<file path="src/rtl/cpu_pkg.sv">
// Shared CPU definitions: opcodes, fetch FSM encoding, instruction field positions.
package cpu_pkg;

  localparam int unsigned INSTR_W = 32;
  localparam int unsigned OP_W    = 6;

  localparam logic [OP_W-1:0] OP_RTYPE = 6'b000000;
  localparam logic [OP_W-1:0] OP_J     = 6'b000010;
  localparam logic [OP_W-1:0] OP_BEQ   = 6'b000100;
  localparam logic [OP_W-1:0] OP_ADDI  = 6'b001000;
  localparam logic [OP_W-1:0] OP_SUBI  = 6'b001001;
  localparam logic [OP_W-1:0] OP_LWI   = 6'b001010;
  localparam logic [OP_W-1:0] OP_LW    = 6'b100011;
  localparam logic [OP_W-1:0] OP_SW    = 6'b101011;

  localparam int unsigned FSM_W = 2;
  localparam logic [FSM_W-1:0] RESET_ST = 2'd0;
  localparam logic [FSM_W-1:0] FETCH    = 2'd1;
  localparam logic [FSM_W-1:0] HOLD     = 2'd2;
  localparam logic [FSM_W-1:0] RESOLVE  = 2'd3;

  localparam int unsigned OPCODE_MSB = 31;
  localparam int unsigned OPCODE_LSB = 26;
  localparam int unsigned TARGET_MSB = 25;
  localparam int unsigned TARGET_LSB = 0;
  localparam int unsigned IMM_MSB    = 15;
  localparam int unsigned IMM_LSB    = 0;

endpackage

</file>
<file path="src/rtl/next_pc_calc.sv">
// Next-PC selection from the datapath's branch/jump/zero outcome (combinational).
module next_pc_calc
  import cpu_pkg::*;
#(
  parameter int unsigned PC_W = 16
) (
  input  logic [PC_W-1:0]    pc,
  input  logic [INSTR_W-1:0] instr,
  input  logic               branch,
  input  logic               jump,
  input  logic               zero,
  output logic [PC_W-1:0]    next_pc
);

  logic [PC_W-1:0]   w_pc4;
  logic [PC_W-1:0]   w_jump_tgt;
  logic [PC_W-1:0]   w_br_off;
  logic signed [17:0] w_off18;
  logic              w_unused;

  assign w_pc4    = pc + PC_W'(4);
  assign w_off18  = {instr[IMM_MSB:IMM_LSB], 2'b00};
  // Signed source, so the size cast sign-extends (or truncates for narrow PCs).
  assign w_br_off = PC_W'(w_off18);
  // Opcode bits are decoded elsewhere.
  assign w_unused = ^instr[OPCODE_MSB:OPCODE_LSB];

  // Jump target keeps pc4's upper bits only when the PC is wider than the 28-bit target.
  if (PC_W <= 28) begin : g_jmp_short
    assign w_jump_tgt = PC_W'({instr[TARGET_MSB:TARGET_LSB], 2'b00});
  end else begin : g_jmp_long
    assign w_jump_tgt = {w_pc4[PC_W-1:28], instr[TARGET_MSB:TARGET_LSB], 2'b00};
  end

  // Jump wins over a taken branch; otherwise fall through to pc4.
  always_comb begin
    next_pc = w_pc4;
    if (jump) begin
      next_pc = w_jump_tgt;
    end else if (branch && zero) begin
      next_pc = w_pc4 + w_br_off;
    end
  end

endmodule

</file>
<file path="src/rtl/instr_fetch_unit.sv">
// Multi-cycle byte-serial instruction fetch with PC redirect on datapath resolution.
module instr_fetch_unit
  import cpu_pkg::*;
#(
  parameter int unsigned     PC_W     = 16,
  parameter logic [PC_W-1:0] RESET_PC = '0
) (
  input  logic               clk,
  input  logic               rst,
  output logic               mem_req,
  output logic [PC_W-1:0]    mem_addr,
  input  logic               mem_ack,
  input  logic [7:0]         mem_rdata,
  output logic [INSTR_W-1:0] instr,
  output logic [OP_W-1:0]    opcode,
  output logic               instr_valid,
  input  logic               instr_ready,
  output logic [PC_W-1:0]    pc,
  input  logic               resolve_valid,
  input  logic               branch,
  input  logic               jump,
  input  logic               zero
);

  logic [FSM_W-1:0]   r_state;
  logic [FSM_W-1:0]   w_state_nxt;
  logic [PC_W-1:0]    r_pc;
  logic [1:0]         r_byte_idx;
  logic [1:0]         w_byte_nxt;
  logic [INSTR_W-1:0] r_instr;
  logic               r_mem_req;
  logic [PC_W-1:0]    r_mem_addr;
  logic               r_instr_valid;
  logic [PC_W-1:0]    w_next_pc;

  next_pc_calc #(.PC_W(PC_W)) u_next_pc (
    .pc      (r_pc),
    .instr   (r_instr),
    .branch  (branch),
    .jump    (jump),
    .zero    (zero),
    .next_pc (w_next_pc)
  );

  assign w_byte_nxt = r_byte_idx + 2'd1;

  // Next-state logic; inputs that do not belong to the current state are ignored.
  always_comb begin
    w_state_nxt = r_state;
    case (r_state)
      RESET_ST: w_state_nxt = FETCH;
      FETCH:    if (mem_ack && (r_byte_idx == 2'd3)) w_state_nxt = HOLD;
      HOLD:     if (instr_ready) w_state_nxt = RESOLVE;
      RESOLVE:  if (resolve_valid) w_state_nxt = FETCH;
      default:  w_state_nxt = RESET_ST;
    endcase
  end

  // State register.
  always_ff @(posedge clk) begin
    if (rst) begin
      r_state <= RESET_ST;
    end else begin
      r_state <= w_state_nxt;
    end
  end

  // Datapath and registered outputs; reset discards any partial fetch.
  always_ff @(posedge clk) begin
    if (rst) begin
      r_pc          <= RESET_PC;
      r_byte_idx    <= 2'd0;
      r_instr       <= '0;
      r_mem_req     <= 1'b0;
      r_mem_addr    <= RESET_PC;
      r_instr_valid <= 1'b0;
    end else begin
      r_mem_req     <= (w_state_nxt == FETCH);
      r_instr_valid <= (w_state_nxt == HOLD);
      case (r_state)
        FETCH: begin
          if (mem_ack) begin
            case (r_byte_idx)
              2'd0: r_instr[31:24] <= mem_rdata;
              2'd1: r_instr[23:16] <= mem_rdata;
              2'd2: r_instr[15:8]  <= mem_rdata;
              2'd3: r_instr[7:0]   <= mem_rdata;
            endcase
            r_byte_idx <= w_byte_nxt;
            r_mem_addr <= r_pc + PC_W'(w_byte_nxt);
          end
        end
        RESOLVE: begin
          if (resolve_valid) begin
            r_pc       <= w_next_pc;
            r_mem_addr <= w_next_pc;
          end
        end
        default: ;
      endcase
    end
  end

  assign mem_req     = r_mem_req;
  assign mem_addr    = r_mem_addr;
  assign instr       = r_instr;
  assign opcode      = r_instr[OPCODE_MSB:OPCODE_LSB];
  assign instr_valid = r_instr_valid;
  assign pc          = r_pc;

endmodule

</file>
<file path="config.mk">
export PLATFORM = ihp-sg13g2
export DESIGN_NAME = instr_fetch_unit
export DESIGN_NICKNAME = d
export VERILOG_FILES = /design/src/rtl/cpu_pkg.sv /design/src/rtl/next_pc_calc.sv /design/src/rtl/instr_fetch_unit.sv
export SDC_FILE = /design/constraint.sdc
export NUM_CORES = 1
export LEC_CHECK = 0
export BUFFER_PORTS_ARGS = -buffer_cell sg13g2_buf_2
export CORE_ASPECT_RATIO = 0.6
export CORE_MARGIN = 25
export CORE_UTILIZATION = 25
export DETAILED_ROUTE_END_ITERATION = 8
export SLEW_MARGIN = 20
export SYNTH_ARGS = -nofsm -noshare
export SYNTH_HDL_FRONTEND = slang
export SYNTH_SLANG_ARGS = --single-unit
</file>
<file path="constraint.sdc">
create_clock -name clk -period 2.5 [get_ports clk]
set_input_delay 0.5 -clock clk [delete_from_list [all_inputs] [get_ports clk]]
set_output_delay 0.5 -clock clk [all_outputs]
set_load 0.01 [all_outputs]
</file>
# After elaboration in Yosys (flattened, before gate mapping)
# Index checks and enable logic that the tools add are counted.
totals:
  out_inout_bits: 72
  register_bits: 70
classes:
  n_eq_ne: 10
  add_sub_neg: 4
  n_reduce_logical: 12
  n_mux: 9
op_table:
  columns: ["cell", "n"]
  rows:
  - ["$mux W16", 4]
  - ["$pmux W16 S2", 1]
  - ["$add A16 B16 Y16", 1]
  - ["$add A16 B2 Y16", 1]
  - ["$add A16 B3 Y16 const B", 1]
  - ["$reduce_and A3 Y1", 5]
  - ["$eq A2 B2 Y1 const B", 5]
  - ["$pmux W2 S4", 1]
  - ["$eq A2 B1 Y1 const B", 3]
  - ["$mux W2", 3]
  - ["$logic_not A2 Y1", 2]
  - ["$ne A2 B2 Y1 const B", 2]
  - ["$reduce_and A2 Y1", 2]
  - ["$add A2 B1 Y2 const B", 1]
  - ["$logic_and A1 B1 Y1", 2]
  - ["$reduce_bool A2 Y1", 1]

# Depth between registers and ports, before layout
logic_depth:
  ltp_word: 6
  mapped_depth: 20

# By module
# From an unflattened synthesis, not the netlist that was laid out.
hier_totals:
  cells_unflattened: 657
  hier_area_um2: 8966.0
by_module_without_submodules:
  columns: ["mod", "area_each_um2", "seq_area_each_um2", "cells_each", "instances"]
  rows:
  - ["instr_fetch_unit", 6375.5, 3429.2, 390, 1]
  - ["next_pc_calc", 2590.5, 0.0, 267, 1]

# Worst setup path before layout
# OpenSTA, ideal clock, no wires.
synth_timing:
  kind: "flip-flop to flip-flop"
  start: "register r_pc[4], in the netlist pc[4]"
  end: "register r_pc[15], in the netlist pc[15]"
  arrival_time_ns: 2.467
  path_stages_with_launch: 20
  setup_time_ns: 0.138
  slack_ns: -0.105
  path_buffers: 4
  period_less_slack_ns: 2.605
  t_required_ns: 2.362
  path_cell_list: "dfrbpq_1 buf_16 and3_2 buf_8 a221oi_1 a22oi_1 o21ai_1 nand3_1 a221oi_1 a221oi_1 buf_4 o21ai_1 nand3_1 buf_4 nor4_2 o21ai_1 a21o_2 mux2_1 a21o_1 a221oi_1"
synth_via:
  elab_chain_len: 4
synth_lines:
  columns: ["element", "line_no", "source"]
  rows:
  - ["start, declared", "instr_fetch_unit.sv:27", "logic [PC_W-1:0] r_pc;"]
  - ["start signal, assigned", "instr_fetch_unit.sv:95", "r_pc <= w_next_pc;"]
  - ["$add A16 B3 Y16 *", "next_pc_calc.sv:21", "assign w_pc4 = pc + PC_W'(4);"]
  - ["$add A16 B16 Y16", "next_pc_calc.sv:41", "next_pc = w_pc4 + w_br_off;"]
  - ["$mux W16 *", "next_pc_calc.sv:40", "end else if (branch && zero) begin"]
  - ["$mux W16 *", "next_pc_calc.sv:38", "if (jump) begin"]
# Mark *: on every way between the ends. The rest lies on a longest branch, timed or not.
# A chain may end at the register's enable or synchronous reset.

# Final worst setup path
layout_timing:
  start: "register r_pc[2], in the netlist pc[2]"
  end: "register r_pc[15], in the netlist pc[15]"
# The elaborated chain is that of the path after synthesis.

==> results by group <==
Critical path
  • Worst r2r src: pc[2]
  • Register-to-Register Setup Slack: -0.16 ns
  • R2R depth: 18
  • Critical R2R Capture: pc[15]
  • Stages on worst setup path: 18
  • Crit path kind: register to register
  • Crit path to: pc[15]
  • Crit path max-delay family: compound AO/OA/AOI/OAI gates
  • Crit-path max FO: 5
  • CP max stage delay: 0.20 ns
  • Worst setup EP type: register
  • Worst Path Required: 2.65 ns
  • Startpoint Class: register
  • WP data arrival: about 2.8 ns
  • Crit-path cells: o21ai_1 > a221oi_1 > buf_1 > a221oi_1 > nor3_2 > nand3_1 > a221oi_1 > a221oi_1 > buf_1 > o21ai_1 > a21oi_2 > nor4_2 > buf_2 > o21ai_1 > a21o_2 > mux2_1 > a21o_1 > a221oi_1
  • Worst path slowest cell: dfrbpq_2
  • Critical Path Start: pc[2]
  • Cell mode on critical path: a221oi_1
  • WP buf/inv: 3

STA
  • Tcrit/Tclk final: 1.07
  • RSZ-0062 raised after global routing: true
  • Max Slew Vio Count: 0
  • Worst hold slack: ~0.30 ns
  • Number of max-fanout violations in the final report: 1
  • Tmin final: 2.66 ns
  • Clock Skews: about 0.0045 ns
  • Final setup viols: 9
  • Slew Limit Headroom: 0.796
  • Max Fclk: about 0.38 GHz
  • Setup ws final: -0.163 ns
  • Final hold vios: 0
  • Measured slew at the worst slew-check pin: just over 0.5 ns

Floorplanning
  • Core Region: 35000 sq um
  • Die Wd: slightly below 300 um
  • IO Count: 88
  • Tap Cells: 0
  • Initial Util: 0.256
  • Die H: approximately 200 um
  • Row Count: 38
  • DIE AREA: approximately 58000 sq um

Clocking
  • TritonCTS sink count: 70
  • CTS Buffer Depth: 2
  • Clock transition at path regs: about 0.030 ns
  • Htree depth: 4
  • Num CTS Buffers: 17
  • Worst skew pair latency: approximately 0.3 ns
  • Root Buffer: buf_8
  • CTS tree: built
  • Hold Buf Count CTS: 0

Detailed routing
  • Residual DRC: 0
  • First drt pass iteration count: 4
  • ANT nets after route: 0
  • Avg WL per Cell: 26.8 um
  • WL final: around 23000 um
  • Drt initial violations: around 260
  • Via count: 4849
  • Via/cell ratio: ~5.6

Power
  • Clock Power Share: 0.454
  • Sequential share of power: 0.506
  • LEAKAGE: approximately 1.5 uW
  • NetSw: between 500 and 600 uW
  • Max rail drop VDD: approximately 0.012 V
  • Switching part of the total: 0.166
  • Internal: around 2500 uW
  • Power Dens Cells: roughly 270 nW/um^2
  • Combinational group share of total power: 0.040

GRT
  • First-pass GRT wire length: 34500 um
  • Largest net degree at the start of global routing: 17
  • Total GRT Usage: 0.0533
  • Initial antenna violation count: 0
  • Gr ovfl total: 0
  • Vias in the first global route: 4929

Layout
  • Final core utilization: 0.317
  • Layout area overhead: 23.7%
  • Post-Layout Cell Count: 868
  • Fin nets: 876
  • ANT cells: 0
  • Share of cells above drive strength 1: 0.165

Yosys
  • Synth warnings: 1
  • Area leader, netlist: dfrbpq_1
  • Synthesized cell area: ~9000 sq um
  • Post-synth top cells: nand2_1, a21oi_1, nor2_1
  • Synthesized flop and latch total: 70
  • Share of the synthesized area in the top cell type: 0.382
  • Mean Syn Cell Area: 13.7 sq um
  • Yosys cell types: 38
  • Count leader, synth: nand2_1
  • Top post-synthesis cells by area: dfrbpq_1, nand2_1, a21oi_1
  • Top_reg_cell synth: dfrbpq_1
  • Register area share after synthesis: 0.382
  • Post-Syn Instances: about 650

Flow run
  • MaxCap Viol Count: 0

Run status
  • Outcome: complete, but fails checks
  • Failing checks: max-fanout violations, negative setup slack

Min path
  • Hold Crit Depth: 2
  • Type of the worst min-delay path: register to register

Place
  • Pre-CTS setup slack: -0.0675 ns
  • Placed insts: 825
  • DP Wirelength: 18900 um
  • IO buf count: 87
  • GPL Wtd Cong: 0.505
state kept, by name, indices dropped and copies added, names as in the netlist:
| signal | flops |
|---|---|
| r_byte_idx | 2 |
| instr | 32 |
| pc | 16 |
| mem_req | 1 |
| r_state | 2 |
| mem_addr | 16 |
| instr_valid | 1 |
metal layers:
layer | wire, um | track usage | up-vias
Metal1 | - | - | 2595
Metal2 | 10800 | 0.111 | 2149
Metal3 | 12000 | 0.102 | 97
Metal4 | 423 | 0.000518 | 8
Metal5 | 34 | 0 | -
layout make-up:
class	count	area, sq um
fillers	2370	23900
multi-input cells	498	4720
flip-flops and latches	70	3430
repair buffers	181	1510
clock buffers	17	749
tie cells	70	508
inverters	22	125
clock inverters	10	54.4
power by group through the flow:
| stage | clock network, uW | logic, uW | registers, uW |
|---|---|---|---|
| final | 1380 | 123 | 1540 |
| after global routing | 1460 | 139 | 1540 |
| after CTS | 1410 | 123 | 1540 |
| after detailed placement | 0 | 122 | 1560 |
| after global placement | 0 | 121 | 1560 |
| after floorplan | 0 | 76.6 | 1560 |
cells in the final DEF, fill, tap and decap left out, types with 4 or more instances in the layout:
cell,instances
a21o_1,8
a21oi_1,84
a21oi_2,5
a221oi_1,9
a22oi_1,17
and2_1,15
buf_1,82
buf_16,16
buf_2,98
dfrbpq_1,67
inv_1,29
mux2_1,17
nand2_1,109
nand2b_1,12
nand3_1,17
nand4_1,5
nor2_1,82
nor2_2,6
nor2b_1,4
nor3_1,13
nor4_1,4
o21ai_1,40
or2_1,6
tiehi,70
xnor2_1,23
xor2_1,6
worst min path at each step:
stage	start	endpoint	slack (ns)
2_1_floorplan	mem_addr[11]	mem_addr[11]	0.29
3_3_place_gp	instr[24]	instr[24]	0.29
3_5_place_dp	instr[22]	instr[22]	0.29
4_1_cts	instr[22]	instr[22]	0.30
5_1_grt	instr[24]	instr[24]	0.32
6_report	instr[22]	instr[22]	0.30
cell families (layout without fill, tap and decap cells):
kind of cell / count (synthesis) / in the layout / synth area share
simple gates: 287 / 287 / 0.258
mux: 18 / 18 / 0.0366
flops: 70 / 70 / 0.382
other cells: 1 / 70 / 0.000808
compound gates: 164 / 164 / 0.179
buf+inv: 85 / 230 / 0.0966
xor+xnor: 29 / 29 / 0.0469
worst reg2reg max path, stage by stage (launching register included):
cell      delay, ns
dfrbpq_2       0.20
o21ai_1        0.07
a221oi_1       0.17
buf_1          0.12
a221oi_1       0.10
nor3_2         0.15
nand3_1        0.13
a221oi_1       0.19
a221oi_1       0.19
buf_1          0.11
o21ai_1        0.11
a21oi_2        0.10
nor4_2         0.14
buf_2          0.13
o21ai_1        0.07
a21o_2         0.16
mux2_1         0.15
a21o_1         0.12
a221oi_1       0.12
through the flow:
stage	instance area, sq um	TNS [ns]	total power, uW
6_report	11100	-0.664	3050
2_1_floorplan	9480	0	1630
4_1_cts	11000	-0.127	3080
5_1_grt	11100	-2.86	3140
3_5_place_dp	10100	-0.230	1680
3_3_place_gp	10100	0	1680
repair_timing:
| action | 4_1_cts | 5_1_grt |
|---|---|---|
| pin swaps | 13 | 20 |
| setup buffers | 7 | 12 |
| endpoints found under the setup margin | 6 | 12 |
| resized for setup | 6 | 13 |
Note: power is estimated with default switching activity, not from simulation.
